### src/rtl/riscv_pkg.sv
// Shared fetch-path types and constants.
package riscv_pkg;

  localparam int XLEN    = 32;
  localparam int INSTR_W = 32;

  localparam logic [XLEN-1:0] RESET_PC_DEFAULT = 32'h0000_0000;

  // One buffered fetch: the instruction word tagged with the PC it came from.
  typedef struct packed {
    logic [XLEN-1:0]    pc;
    logic [INSTR_W-1:0] instr;
  } fetch_entry_t;

  // Fetch addresses are always word aligned; low two bits of a target are ignored.
  function automatic logic [XLEN-1:0] align_word(input logic [XLEN-1:0] addr);
    return {addr[XLEN-1:2], 2'b00};
  endfunction

endpackage

### src/rtl/fetch_fifo.sv
// Small synchronous FIFO of fetch entries with flush. Head is visible
// combinationally and reads as zero while empty.
module fetch_fifo
  import riscv_pkg::*;
#(
  parameter int DEPTH = 2,
  localparam int AW = $clog2(DEPTH),
  localparam int CW = AW + 1
) (
  input  logic          clk,
  input  logic          rst,
  input  logic          push,
  input  logic          pop,
  input  logic          flush,
  input  fetch_entry_t  wr_data,
  output fetch_entry_t  rd_data,
  output logic [CW-1:0] count
);

  fetch_entry_t  mem [DEPTH];
  logic [AW-1:0] wr_ptr_reg;
  logic [AW-1:0] rd_ptr_reg;
  logic [CW-1:0] count_reg;
  logic          do_push;
  logic          do_pop;

  // Overflowing pushes and underflowing pops are ignored rather than corrupting state.
  assign do_push = push && (count_reg != CW'(DEPTH));
  assign do_pop  = pop && (count_reg != '0);

  // Storage array; a flush makes any same-cycle write irrelevant.
  always_ff @(posedge clk) begin
    if (do_push && !flush) begin
      mem[wr_ptr_reg] <= wr_data;
    end
  end

  // Pointer and occupancy bookkeeping; flush empties the queue in one cycle.
  always_ff @(posedge clk or posedge rst) begin
    if (rst) begin
      wr_ptr_reg <= '0;
      rd_ptr_reg <= '0;
      count_reg  <= '0;
    end else if (flush) begin
      wr_ptr_reg <= '0;
      rd_ptr_reg <= '0;
      count_reg  <= '0;
    end else begin
      if (do_push) wr_ptr_reg <= wr_ptr_reg + AW'(1);
      if (do_pop)  rd_ptr_reg <= rd_ptr_reg + AW'(1);
      count_reg <= count_reg + CW'(do_push) - CW'(do_pop);
    end
  end

  assign count   = count_reg;
  assign rd_data = (count_reg != '0) ? mem[rd_ptr_reg] : '0;

endmodule

### src/rtl/fetch_unit.sv
// Instruction fetch front end: owns the fetch PC, issues credit-limited word
// requests, tags responses with their PC and buffers them for decode.
// Redirects flush everything local and mark all outstanding requests stale.
module fetch_unit
  import riscv_pkg::*;
#(
  parameter logic [XLEN-1:0] RESET_PC = RESET_PC_DEFAULT,
  parameter int              DEPTH    = 2
) (
  input  logic               clk,
  input  logic               rst,
  input  logic               redirect_valid,
  input  logic [XLEN-1:0]    redirect_pc,
  output logic               imem_req_valid,
  input  logic               imem_req_ready,
  output logic [XLEN-1:0]    imem_req_addr,
  input  logic               imem_resp_valid,
  input  logic [INSTR_W-1:0] imem_resp_data,
  output logic               if_valid,
  input  logic               if_ready,
  output logic [INSTR_W-1:0] if_instr,
  output logic [XLEN-1:0]    if_pc
);

  localparam int CW = $clog2(DEPTH) + 1;

  logic [XLEN-1:0] pc_reg, pc_next;
  logic [CW-1:0]   inflight_reg, inflight_next;
  logic [CW-1:0]   drop_reg, drop_next;
  logic            started_reg;

  logic            accept;
  logic            keep_resp;
  logic [CW:0]     credit_used;
  logic [CW-1:0]   out_count;
  logic [CW-1:0]   pcq_count;
  fetch_entry_t    pcq_in, pcq_head;
  fetch_entry_t    out_in, out_head;

  // Every issued request reserves a buffer slot, so the output FIFO can never overflow.
  // started_reg holds requests off while reset is asserted and for the first edge after.
  assign credit_used    = {1'b0, inflight_reg} + {1'b0, out_count};
  assign imem_req_valid = started_reg && (credit_used < (CW + 1)'(DEPTH));
  assign imem_req_addr  = pc_reg;
  assign accept         = imem_req_valid && imem_req_ready;

  // A response is kept only when no redirect is killing it and no stale requests precede it.
  assign keep_resp = imem_resp_valid && !redirect_valid && (drop_reg == '0) && (pcq_count != '0);

  // Next-state for PC and the in-flight / stale counters.
  always_comb begin
    inflight_next = inflight_reg + CW'(accept) - CW'(imem_resp_valid);
    pc_next       = pc_reg;
    drop_next     = drop_reg;
    if (redirect_valid) begin
      pc_next   = align_word(redirect_pc);
      drop_next = inflight_next;
    end else begin
      if (accept) pc_next = pc_reg + 32'd4;
      if (imem_resp_valid && (drop_reg != '0)) drop_next = drop_reg - CW'(1);
    end
  end

  // Architectural fetch state.
  always_ff @(posedge clk or posedge rst) begin
    if (rst) begin
      pc_reg       <= RESET_PC;
      inflight_reg <= '0;
      drop_reg     <= '0;
      started_reg  <= 1'b0;
    end else begin
      pc_reg       <= pc_next;
      inflight_reg <= inflight_next;
      drop_reg     <= drop_next;
      started_reg  <= 1'b1;
    end
  end

  // Response entry: PC from the tag queue head, instruction from memory.
  always_comb begin
    pcq_in       = '{pc: pc_reg, instr: '0};
    out_in       = pcq_head;
    out_in.instr = imem_resp_data;
  end

  // PC tag queue: one entry per live (non-stale) request.
  fetch_fifo #(.DEPTH(DEPTH)) u_pc_queue (
    .clk     (clk),
    .rst     (rst),
    .push    (accept && !redirect_valid),
    .pop     (keep_resp),
    .flush   (redirect_valid),
    .wr_data (pcq_in),
    .rd_data (pcq_head),
    .count   (pcq_count)
  );

  // Instruction buffer toward decode.
  fetch_fifo #(.DEPTH(DEPTH)) u_out_fifo (
    .clk     (clk),
    .rst     (rst),
    .push    (keep_resp),
    .pop     (if_valid && if_ready),
    .flush   (redirect_valid),
    .wr_data (out_in),
    .rd_data (out_head),
    .count   (out_count)
  );

  assign if_valid = (out_count != '0);
  assign if_instr = out_head.instr;
  assign if_pc    = out_head.pc;

endmodule
### config.mk
export PLATFORM = asap7
export DESIGN_NAME = fetch_unit
export DESIGN_NICKNAME = d
export VERILOG_FILES = /design/src/rtl/riscv_pkg.sv /design/src/rtl/fetch_fifo.sv /design/src/rtl/fetch_unit.sv
export SDC_FILE = /design/constraint.sdc
export NUM_CORES = 1
export LEC_CHECK = 0
export BUFFER_PORTS_ARGS = -buffer_cell BUFx3_ASAP7_75t_R
export CELL_PAD_IN_SITES_DETAIL_PLACEMENT = 1
export CELL_PAD_IN_SITES_GLOBAL_PLACEMENT = 1
export CORE_MARGIN = 0.5
export CORE_UTILIZATION = 40
export CORNER = TC
export DETAILED_ROUTE_END_ITERATION = 10
export PLACE_DENSITY_LB_ADDON = 0.1
export RECOVER_POWER = 100
export SETUP_SLACK_MARGIN = 2.0
export SLEW_MARGIN = 15
export SYNTH_ARGS = -nofsm -noshare
export SYNTH_HDL_FRONTEND = slang
export SYNTH_SLANG_ARGS = --single-unit
### constraint.sdc
# times in ps, capacitances in fF
create_clock -name clk -period 700 [get_ports clk]
set_input_delay 140 -clock clk [delete_from_list [all_inputs] [get_ports clk]]
set_output_delay 140 -clock clk [all_outputs]
set_load 1 [all_outputs]
==> flow_metrics.env, run 1 <==
export IMPL_outcome="finished, violations left"
export IMPL_violations="capacitance limit, slew limit"
export IMPL_cts_root_buf="BUFx4"
export IMPL_synth_top_cell_area_share_pct=34.2
export IMPL_final_layout_size_suffix_gt1_share_pct=36.6
export IMPL_grt_max_degree=125
export IMPL_worstSetupEndpointType="register"
export IMPL_num_io_pins=168
export IMPL_finalHoldViolations=0
export IMPL_drc=0
export IMPL_clock_sinks=227
export IMPL_yosysUniqueCellTypes=29
export IMPL_critical_path_peak_fanout=124
export IMPL_critPathRequiredTime_ps=789
export IMPL_holdBufCountCts=0
export IMPL_cts_setup_buffers=0
export IMPL_path_clk_slew_ps=15
export IMPL_port_buffers=161
export IMPL_design_area_um2=176
export IMPL_cp_num_buf_inv=1
export IMPL_first_pass_iters=3
export IMPL_drv_cap=2
export IMPL_dieArea_um2=433
export IMPL_fp_dieW_um=20.8
export IMPL_syn_inst=1206
export IMPL_cp_cell_sequence="NAND2x1 > AND5x1 > AND3x1 > BUFx3 > NOR2x1 > AO21x1"
export IMPL_finalSetupTns_ps=0
export IMPL_fillers=2578
export IMPL_cts_resized=0
export IMPL_avgSynthCellArea_um2=0.130
export IMPL_synth_seq_cells=227
export IMPL_critical_path_class="register to register"
export IMPL_cts_buffers=28
export IMPL_min_path_type="register to register"
export IMPL_worstSetupStartpointType="register"
export IMPL_gp_congestion=0.520
export IMPL_htreeDepth=1
export IMPL_path_delay_family="simple AND/OR/NAND/NOR gates"
export IMPL_reg2reg_depth=6
export IMPL_synth_top_cell_by_area="DFFHQNx1"
export IMPL_grtUsageTotal_pct=8.20
export IMPL_worstPathArrival_ps=667
export IMPL_drt_total_wl_um=2950
export IMPL_finalNetCount=1426
export IMPL_antenna_cells=0
export IMPL_synth_area_um2=157
export IMPL_core_area_um2=390
export IMPL_power_density_nw_per_um2=7110
export IMPL_largest_reg_flops=124
export IMPL_antenna_left=0
export IMPL_yosysSeqAreaShare_pct=44.6
export IMPL_start_util_pct=40.3
export IMPL_fmax_mhz=1730
export IMPL_via_count=10152
export IMPL_routed_via_density=6.67
export IMPL_die_y_um=20.8
export IMPL_grt_pass1_wl_um=4720
export IMPL_grt_pass1_vias=9549
export IMPL_overflow=0
export IMPL_regMostFlops="u_out_fifo.mem"
export IMPL_rsz0062_at_grt="no"
export IMPL_crit_cells=6
export IMPL_power_w=0.00125
export IMPL_final_core_util_pct=45.3
export IMPL_ir_drop_mv=1.62
export IMPL_drv_slew=294
export IMPL_clockBufferDepth=3
export IMPL_fin_crit_ps=578
export IMPL_routedWlPerCell_um=1.94
export IMPL_cellLeakagePower_nw=158
export IMPL_placed_area_um2=171
export IMPL_dp_hpwl_um=1860
export IMPL_cpPeakStageDelay_ps=139
export IMPL_whs_path_depth=1
export IMPL_synth_area_top_cells="DFFHQNx1 34%, NAND2x1 11%, DFFASRHQNx1 10%"
export IMPL_num_rows=73
export IMPL_cts_tree="done"
export IMPL_area_delta_synth_final_pct=12.4
export IMPL_final_setup_skew_ps=7.18
export IMPL_synth_warnings=1
export IMPL_max_slew_margin_rel_pct=-91.3
export IMPL_clock_latency_ps=101
export IMPL_cpMaxStageDelayCell="BUFx3"
export IMPL_tightest_slew_ps=612
export IMPL_setup_violations=0
export IMPL_initialDrtViolationCount=182
export IMPL_min_period_over_period_pct=82.5
==> worst reg2reg max path, stage by stage (launching register included) <==
cell and delay [ps]:
DFFASRHQNx1 79, NAND2x1 107, AND5x1 73, AND3x1 33, BUFx3 139, NOR2x1 106
AO21x1 31
==> stage by stage <==
stage | instances | setup WS (ps) | hold slack, ps
2_1_floorplan | 1252 | 316 | 52.1
3_3_place_gp | 1472 | 185 | 53.3
3_5_place_dp | 1472 | 181 | 53.8
4_1_cts | 1522 | 180 | 50.5
5_1_grt | 1522 | 87.3 | 47.6
6_report | 1522 | 122 | 53.3
==> Yosys cell counts <==
cell	count
AND2x2	62
AND3x1	10
AND4x1	2
AND5x1	2
AO21x1	96
AO221x1	1
AOI21x1	32
BUFx2	89
BUFx3	5
BUFx6f	2
DFFASRHQNx1	43
DFFHQNx1	184
INVx1	132
NAND2x1	192
NOR2x1	65
NOR3x1	1
OA211x2	94
OA21x2	101
OA22x2	1
OAI21x1	7
OR2x2	5
OR3x1	22
OR4x1	19
OR5x1	7
TIEHIx1	1
TIELOx1	1
XNOR2x1	7
XNOR2x2	22
XOR2x2	1
==> kinds of logic (layout without fill, tap and decap cells) <==
logic type | after synthesis | count (layout) | synth area share (%)
AO/OA/AOI/OAI | 332 | 332 | 22.0
buffers and inverters | 228 | 352 | 8.28
other | 2 | 48 | 0.0557
flip-flops | 227 | 227 | 44.6
XOR/XNOR | 30 | 30 | 3.13
AND/OR/NAND/NOR | 387 | 387 | 22.0
==> layout make-up <==
type	count	area (um^2)	area share, %
inverters	132	5.77	3.27
clock buffers	46	6.68	3.78
tie cells	48	2.10	1.19
multi-input cells	749	73.9	41.9
clock inverters	4	0.233	0.132
repair buffers	170	13.5	7.68
flip-flops and latches	227	70.0	39.6
well taps	146	4.26	2.41
==> path summary, 6_finish.rpt <==
kind,slack [ps],startpoint,endpoint
setup / recovery,122,u_pc_queue.count[0]$_DFF_PP0_,u_out_fifo.mem[0][18]$_DFFE_PP_
hold / removal,53,u_pc_queue.mem[0][30]$_DFFE_PP_,u_pc_queue.mem[0][30]$_DFFE_PP_
setup reg to reg,122,u_pc_queue.count[0]$_DFF_PP0_,u_out_fifo.mem[0][18]$_DFFE_PP_
hold reg to reg,53,u_pc_queue.mem[0][30]$_DFFE_PP_,u_pc_queue.mem[0][30]$_DFFE_PP_
max in group asynchronous,495,rst,imem_req_addr[29]$_DFFE_PP0P_
min in group asynchronous,137,rst,imem_req_addr[8]$_DFFE_PP0P_
==> per-layer routing <==
metal	vias to the layer above	GRT usage (%)	routed length [um]	part of all wire, %
M7	-	0	0	0
M6	0	0	0	0
M5	0	1.72	74	2.5
M4	100	2.27	221	7.5
M3	373	15.1	1300	44
M2	5500	21.3	1350	46
M1	4179	-	-	-
==> where the power goes <==
| group | switching (W) | total [W] | internal (W) |
|---|---|---|---|
| Clock | 0.000137 | 0.000313 | 0.000176 |
| Combinational | 0.000117 | 0.000285 | 0.000168 |
| Sequential | 0.0000872 | 0.000657 | 0.000570 |
==> layout by cell type (no fill, tap or decap) <==
cell and n:
TIELOx1 4, XOR2x2 1, TIEHIx1 44, XNOR2x2 22, OA21x2 101, AOI21x1 32, AO21x1 96, OA22x2 1
OA211x2 94, INVx3 2, OR4x1 19, XNOR2x1 7, BUFx8 26, BUFx10 3, BUFx4f 6, BUFx2 106
OR2x2 5, AO221x1 1, AND3x1 10, AND4x1 2, DFFASRHQNx1 43, OAI21x1 7, AND5x1 2, AND2x2 62
BUFx3 70, BUFx4 5, NOR2x1 65, OR5x1 7, OR3x1 22, NAND2x1 192, DFFHQNx1 184, NOR3x1 1
INVx1 134
Note: power is estimated with default switching activity, not from simulation.
==> inputs of run 2 (changes only) <==
==> constraint.sdc (replaced) <==
# times in ps, capacitances in fF
create_clock -name clk -period 510 [get_ports clk]
set_input_delay 102 -clock clk [delete_from_list [all_inputs] [get_ports clk]]
set_output_delay 102 -clock clk [all_outputs]
set_load 1 [all_outputs]
==> flow_metrics.env, run 2 (synthesis gave the netlist of run 1 again) <==
export IMPL_dieArea_um2=433
export IMPL_finalSetupTns_ps=0
export IMPL_worstPathArrival_ps=400
export IMPL_ir_drop_mv=2.41
export IMPL_drt_total_wl_um=2990
export IMPL_cts_setup_buffers=0
export IMPL_final_layout_size_suffix_gt1_share_pct=37.0
export IMPL_crit_start="u_out_fifo.count[0]$_DFF_PP0_"
export IMPL_drv_cap=0
export IMPL_power_w=0.00170
export IMPL_cts_buffers=28
export IMPL_reg2reg_from="u_pc_queue.count[0]$_DFF_PP0_"
export IMPL_largest_reg_flops=124
export IMPL_worstSetupStartpointType="register"
export IMPL_cpPeakStageDelay_ps=91
export IMPL_max_slew_margin_rel_pct=-27.4
export IMPL_outcome="finished, violations left"
export IMPL_tightest_slew_ps=408
export IMPL_cp_cell_sequence="NAND2x1 > BUFx3 > OA211x2 > BUFx2"
export IMPL_num_rows=73
export IMPL_die_y_um=20.8
export IMPL_antenna_left=0
export IMPL_rsz0062_at_grt="no"
export IMPL_area_delta_synth_final_pct=12.6
export IMPL_power_density_nw_per_um2=9620
export IMPL_critical_path_peak_fanout=65
export IMPL_grt_pass1_wl_um=4750
export IMPL_design_area_um2=177
export IMPL_num_io_pins=168
export IMPL_min_period_over_period_pct=98.4
export IMPL_finalNetCount=1435
export IMPL_grt_pass1_vias=9634
export IMPL_grt_max_degree=90
export IMPL_cellLeakagePower_nw=158
export IMPL_port_buffers=161
export IMPL_path_clk_slew_ps=16
export IMPL_clock_sinks=227
export IMPL_clock_latency_ps=100
export IMPL_grtUsageTotal_pct=8.22
export IMPL_drv_slew=134
export IMPL_critical_path_class="register to primary output"
export IMPL_final_setup_skew_ps=7.79
export IMPL_min_path_type="input port to register"
export IMPL_first_pass_iters=3
export IMPL_clockBufferDepth=3
export IMPL_layout_common_cells="192 x NAND2x1, 184 x DFFHQNx1, 133 x INVx1"
export IMPL_via_count=10443
export IMPL_violations="slew limit"
export IMPL_htreeDepth=1
export IMPL_cts_tree="done"
export IMPL_final_common_cell="NAND2x1"
export IMPL_fp_dieW_um=20.8
export IMPL_initialDrtViolationCount=180
export IMPL_setup_violations=0
export IMPL_holdBufCountCts=0
export IMPL_start_util_pct=40.3
export IMPL_worstSetupEndpointType="primary output"
export IMPL_fmax_mhz=1990
export IMPL_antenna_cells=0
export IMPL_fin_crit_ps=502
export IMPL_drc=0
export IMPL_final_core_util_pct=45.4
export IMPL_cpMaxStageDelayCell="DFFASRHQNx1"
export IMPL_finalHoldViolations=0
export IMPL_regMostFlops="u_out_fifo.mem"
export IMPL_hp_start="redirect_pc[27]"
export IMPL_cts_resized=0
export IMPL_critPathRequiredTime_ps=408
export IMPL_dp_hpwl_um=1940
export IMPL_overflow=0
export IMPL_cts_root_buf="BUFx4"
export IMPL_core_area_um2=390
export IMPL_placed_area_um2=172
export IMPL_gp_congestion=0.527
export IMPL_routedWlPerCell_um=1.95
export IMPL_routed_via_density=6.83
==> run 2: cell types whose count changed in the layout (fill, tap and decap cells not counted), sizes merged <==
cell	change
INV	-3
BUF	+10
==> run 2: path summary, 6_finish.rpt <==
path                                                      to  cells after the start  slack (ps)
setup / recovery                                    if_pc[5]                      4           8
hold / removal                 imem_req_addr[27]$_DFFE_PP0P_                      3          18
max in group asynchronous  u_pc_queue.rd_ptr_reg$_DFFE_PP0P_                      2         339
setup reg to reg             u_out_fifo.mem[1][24]$_DFFE_PP_                      6          44
hold reg to reg              u_pc_queue.mem[0][12]$_DFFE_PP_                      1          53
min in group asynchronous       imem_req_addr[8]$_DFFE_PP0P_                      2          98
==> run 2: critical path: cells and delay by family, from the launching register on <==
| family | cells | cell delay [ps] |
|---|---|---|
| compound gates | 1 | 84 |
| buf+inv | 2 | 67 |
| simple gates | 1 | 16 |
| flops | 1 | 91 |
==> run 2: per-stage QoR <==
step                std cells  setup slack (ps)  hold slack (ps)
detailed placement       1481               104             53.7
global route             1529              12.9             12.2
finish                   1529              8.15             18.4
CTS                      1529              30.1             12.8
global placement         1481               104             53.3
floorplan                1252               164             52.1
==> run 2: area by class of cell <==
class                           count  area, um^2
Clock inverter                      1      0.0437
Sequential cell                   227        70.0
Tie cell                           48        2.10
Clock buffer                       47        6.42
Inverter                          132        5.77
Fill cell                        2587         213
Multi-Input combinational cell    749        73.9
Timing Repair Buffer              179        14.2
Tap cell                          146        4.26
==> run 2: power breakdown <==
| group | switching (W) | leakage [nW] | internal [W] |
|---|---|---|---|
| sequential | 0.000119 | 48.0 | 0.000782 |
| clock | 0.000181 | 8.21 | 0.000226 |
| combinational | 0.000161 | 102 | 0.000230 |
| total | 0.000461 | 158 | 0.00124 |
==> run 2: metal layers <==
metal / part of all wire (%) / routed length, um / vias up / global-route usage [%]
M4: 7.0 / 208 / 105 / 1.94
M7: 0 / 0 / - / 0
M6: 0 / 0 / 0 / 0
M1: - / - / 4193 / -
M2: 46 / 1390 / 5780 / 21.7
M3: 44 / 1310 / 365 / 15.0
M5: 2.6 / 77 / 0 / 1.73
==> inputs of run 3 (changes only) <==
--- a/config.mk
+++ b/config.mk
@@ -5,6 +5,7 @@
 export SDC_FILE = /design/constraint.sdc
 export NUM_CORES = 1
 export LEC_CHECK = 0
+export ABC_AREA = 1
 export BUFFER_PORTS_ARGS = -buffer_cell BUFx3_ASAP7_75t_R
 export CELL_PAD_IN_SITES_DETAIL_PLACEMENT = 1
 export CELL_PAD_IN_SITES_GLOBAL_PLACEMENT = 1
==> flow_metrics.env, run 3 <==
export IMPL_clock_latency_ps=102
export IMPL_final_setup_skew_ps=8.99
export IMPL_initialDrtViolationCount=184
export IMPL_finalHoldViolations=0
export IMPL_worstPathArrival_ps=389
export IMPL_drt_total_wl_um=3200
export IMPL_die_y_um=21.3
export IMPL_cp_num_buf_inv=2
export IMPL_clockBufferDepth=3
export IMPL_core_area_um2=410
export IMPL_clkPwrFrac_pct=22.8
export IMPL_cpPeakStageDelay_ps=75
export IMPL_synth_top_cell_area_share_pct=32.6
export IMPL_setup_violations=0
export IMPL_cts_buffers=28
export IMPL_seqPwrFrac_pct=50.0
export IMPL_wl_m4_um=199
export IMPL_avgSynthCellArea_um2=0.133
export IMPL_dominantRegCellSynth="DFFHQNx1"
export IMPL_finalSetupTns_ps=0
export IMPL_path_clk_slew_ps=16
export IMPL_synth_commonest_cells="184 x DFFHQNx1, 152 x NOR2x1, 146 x INVx1, 146 x NAND2x1, 108 x AO21x2"
export IMPL_r2r_slack_ps=53
export IMPL_fin_hold_ws_ps=18.3
export IMPL_cpMaxStageDelayCell="OA211x2"
export IMPL_critical_path_endpoint="if_pc[26]"
export IMPL_crit_cells=3
export IMPL_yosysSeqAreaShare_pct=42.5
export IMPL_cts_tree="done"
export IMPL_cts_resized=0
export IMPL_ir_drop_mv=2.18
export IMPL_synth_warnings=1
export IMPL_largest_reg_flops=124
export IMPL_gp_congestion=0.524
export IMPL_swShare_pct=29.4
export IMPL_max_slew_margin_rel_pct=-23.3
export IMPL_min_period_over_period_pct=96.3
export IMPL_start_util_pct=40.2
export IMPL_cts_setup_buffers=0
export IMPL_synth_most_common_cell="DFFHQNx1"
export IMPL_overflow=0
export IMPL_power_density_nw_per_um2=9930
export IMPL_fin_crit_ps=491
export IMPL_register_area_um2=70.0
export IMPL_holdBufCountCts=0
export IMPL_wl_m3_um=1410
export IMPL_antenna_cells=0
export IMPL_synth_top_cell_by_area="DFFHQNx1"
export IMPL_p_int_w=0.00128
export IMPL_routedWlPerCell_um=2.04
export IMPL_area_delta_synth_final_pct=10.8
export IMPL_grt_pass1_vias=10169
export IMPL_hp_start="redirect_pc[19]"
export IMPL_drc=0
export IMPL_port_buffers=161
export IMPL_synth_area_top_cells="DFFHQNx1 33%, DFFASRHQNx1 9.9%, NOR2x1 8.1%"
export IMPL_reg2reg_from="u_out_fifo.count[1]$_DFF_PP0_"
export IMPL_async_flop_share_pct=18.9
export IMPL_worstSetupStartpointType="register"
export IMPL_via_count=10631
export IMPL_fillers=2646
export IMPL_dp_hpwl_um=2120
export IMPL_antenna_left=0
export IMPL_final_core_util_pct=44.5
export IMPL_final_common_cell="DFFHQNx1"
export IMPL_drv_slew=44
export IMPL_routed_via_density=6.77
export IMPL_outcome="finished, violations left"
export IMPL_critPathRequiredTime_ps=408
export IMPL_fp_dieW_um=21.3
export IMPL_synth_area_um2=165
export IMPL_htreeDepth=1
export IMPL_grtUsageTotal_pct=8.43
export IMPL_rsz0062_at_grt="no"
export IMPL_critical_path_class="register to primary output"
export IMPL_path_delay_family="compound AO/OA/AOI/OAI gates"
export IMPL_critical_path_peak_fanout=126
export IMPL_fmax_mhz=2040
export IMPL_tightest_slew_ps=394
export IMPL_worstSetupEndpointType="primary output"
export IMPL_synth_seq_cells=227
export IMPL_clock_sinks=227
export IMPL_num_rows=75
export IMPL_grt_pass1_wl_um=5100
export IMPL_regMostFlops="u_out_fifo.mem"
export IMPL_p_sw_w=0.000533
export IMPL_num_io_pins=168
export IMPL_reg2reg_depth=9
export IMPL_crit_start="u_out_fifo.rd_ptr_reg$_DFFE_PP0P_"
export IMPL_min_path_type="input port to register"
export IMPL_final_layout_size_suffix_gt1_share_pct=33.3
export IMPL_wl_m2_um=1510
export IMPL_grt_max_degree=127
export IMPL_cts_root_buf="BUFx4"
export IMPL_cellLeakagePower_nw=156
export IMPL_first_pass_iters=4
export IMPL_yosysUniqueCellTypes=34
export IMPL_multi_input_area_um2=78.4
export IMPL_dieArea_um2=454
export IMPL_finalNetCount=1472
export IMPL_layout_common_cells="184 x DFFHQNx1, 155 x NOR2x1, 147 x INVx1"
export IMPL_pwr_share_comb_pct=27.2
export IMPL_drv_cap=0
export IMPL_violations="slew limit"
export IMPL_syn_inst=1240
export IMPL_cp_cell_sequence="BUFx10 > OA211x2 > BUFx2"
export IMPL_r2r_end="u_pc_queue.mem[1][16]$_DFFE_PP_"
run 3: cell count changes after synthesis, sizes merged, moves of 16 or more:
| cell | delta |
|---|---|
| XNOR2 | -29 |
| NAND2 | -44 |
| NOR2 | +91 |
| INV | +16 |
| OR3 | -17 |
| OR4 | -17 |
| OAI21 | +81 |
| AOI21 | -24 |
| OA21 | -92 |
| AO21 | +80 |
| AO22 | +17 |
| AND2 | -50 |
run 3: worst min-delay path by stage:
| stage | slack, ps | depth (start not counted) | end |
|---|---|---|---|
| 2_1_floorplan | 61 | 1 | u_pc_queue.mem[0][14]$_DFFE_PP_ |
| 3_3_place_gp | 64 | 2 | u_pc_queue.mem[0][3]$_DFFE_PP_ |
| 3_5_place_dp | 65 | 2 | u_pc_queue.mem[0][17]$_DFFE_PP_ |
| 4_1_cts | 14 | 3 | imem_req_addr[19]$_DFFE_PP0P_ |
| 5_1_grt | 9 | 3 | imem_req_addr[19]$_DFFE_PP0P_ |
| 6_report | 18 | 3 | imem_req_addr[19]$_DFFE_PP0P_ |
run 3: worst reg2reg max path, stage by stage, from the launching register on:
cell and delay [ps]:
DFFASRHQNx1 86, NAND2x1 38, NOR2x1 27, NAND3x1 38, NOR2x2 19, OA21x2 45
NAND2x2 20, BUFx3 99, NAND2x1 49, OAI21x1 13
run 3: through the flow:
step / area [um^2] / power (W) / setup WS [ps] / std cells
finish: 183 / 0.00181 / 18.9 / 1571
detailed placement: 178 / 0.00143 / 98.2 / 1522
global placement: 178 / 0.00142 / 102 / 1522
global route: 183 / 0.00188 / 6.68 / 1571
floorplan: 167 / 0.00135 / 162 / 1286
CTS: 185 / 0.00183 / 32.0 / 1571
run 3: logic make-up (layout without fill, tap and decap cells):
family,Yosys count,count (layout),synth area share [%]
compound gates,405,405,26.8
xor+xnor,16,16,1.56
simple gates,348,348,19.5
buf+inv,242,377,9.67
other cells,2,48,0.0531
flops,227,227,42.5
run 3: power groups by stage:
stage,logic (W),clock network (W),registers (W)
2_1_floorplan,0.000451,0,0.000904
3_3_place_gp,0.000496,0,0.000922
3_5_place_dp,0.000502,0,0.000924
4_1_cts,0.000504,0.000421,0.000908
5_1_grt,0.000526,0.000440,0.000916
6_report,0.000494,0.000413,0.000906
run 3: final cells by class:
class                   count  area share, %
clock inverters             1         0.0240
flip-flops and latches    227           38.3
inverters                 148           3.61
multi-input cells         769           42.9
tie cells                  48           1.15
clock buffers              48           3.55
well taps                 150           2.40
repair buffers            180           8.03
run 3: routing by layer:
metal	track usage (%)	share of wire [%]	up-vias
M5	1.68	2.5	0
M3	15.5	44	338
M6	0	0	0
M2	22.0	47	5844
M4	2.30	6.2	115
M1	-	-	4334
M7	0	0	-
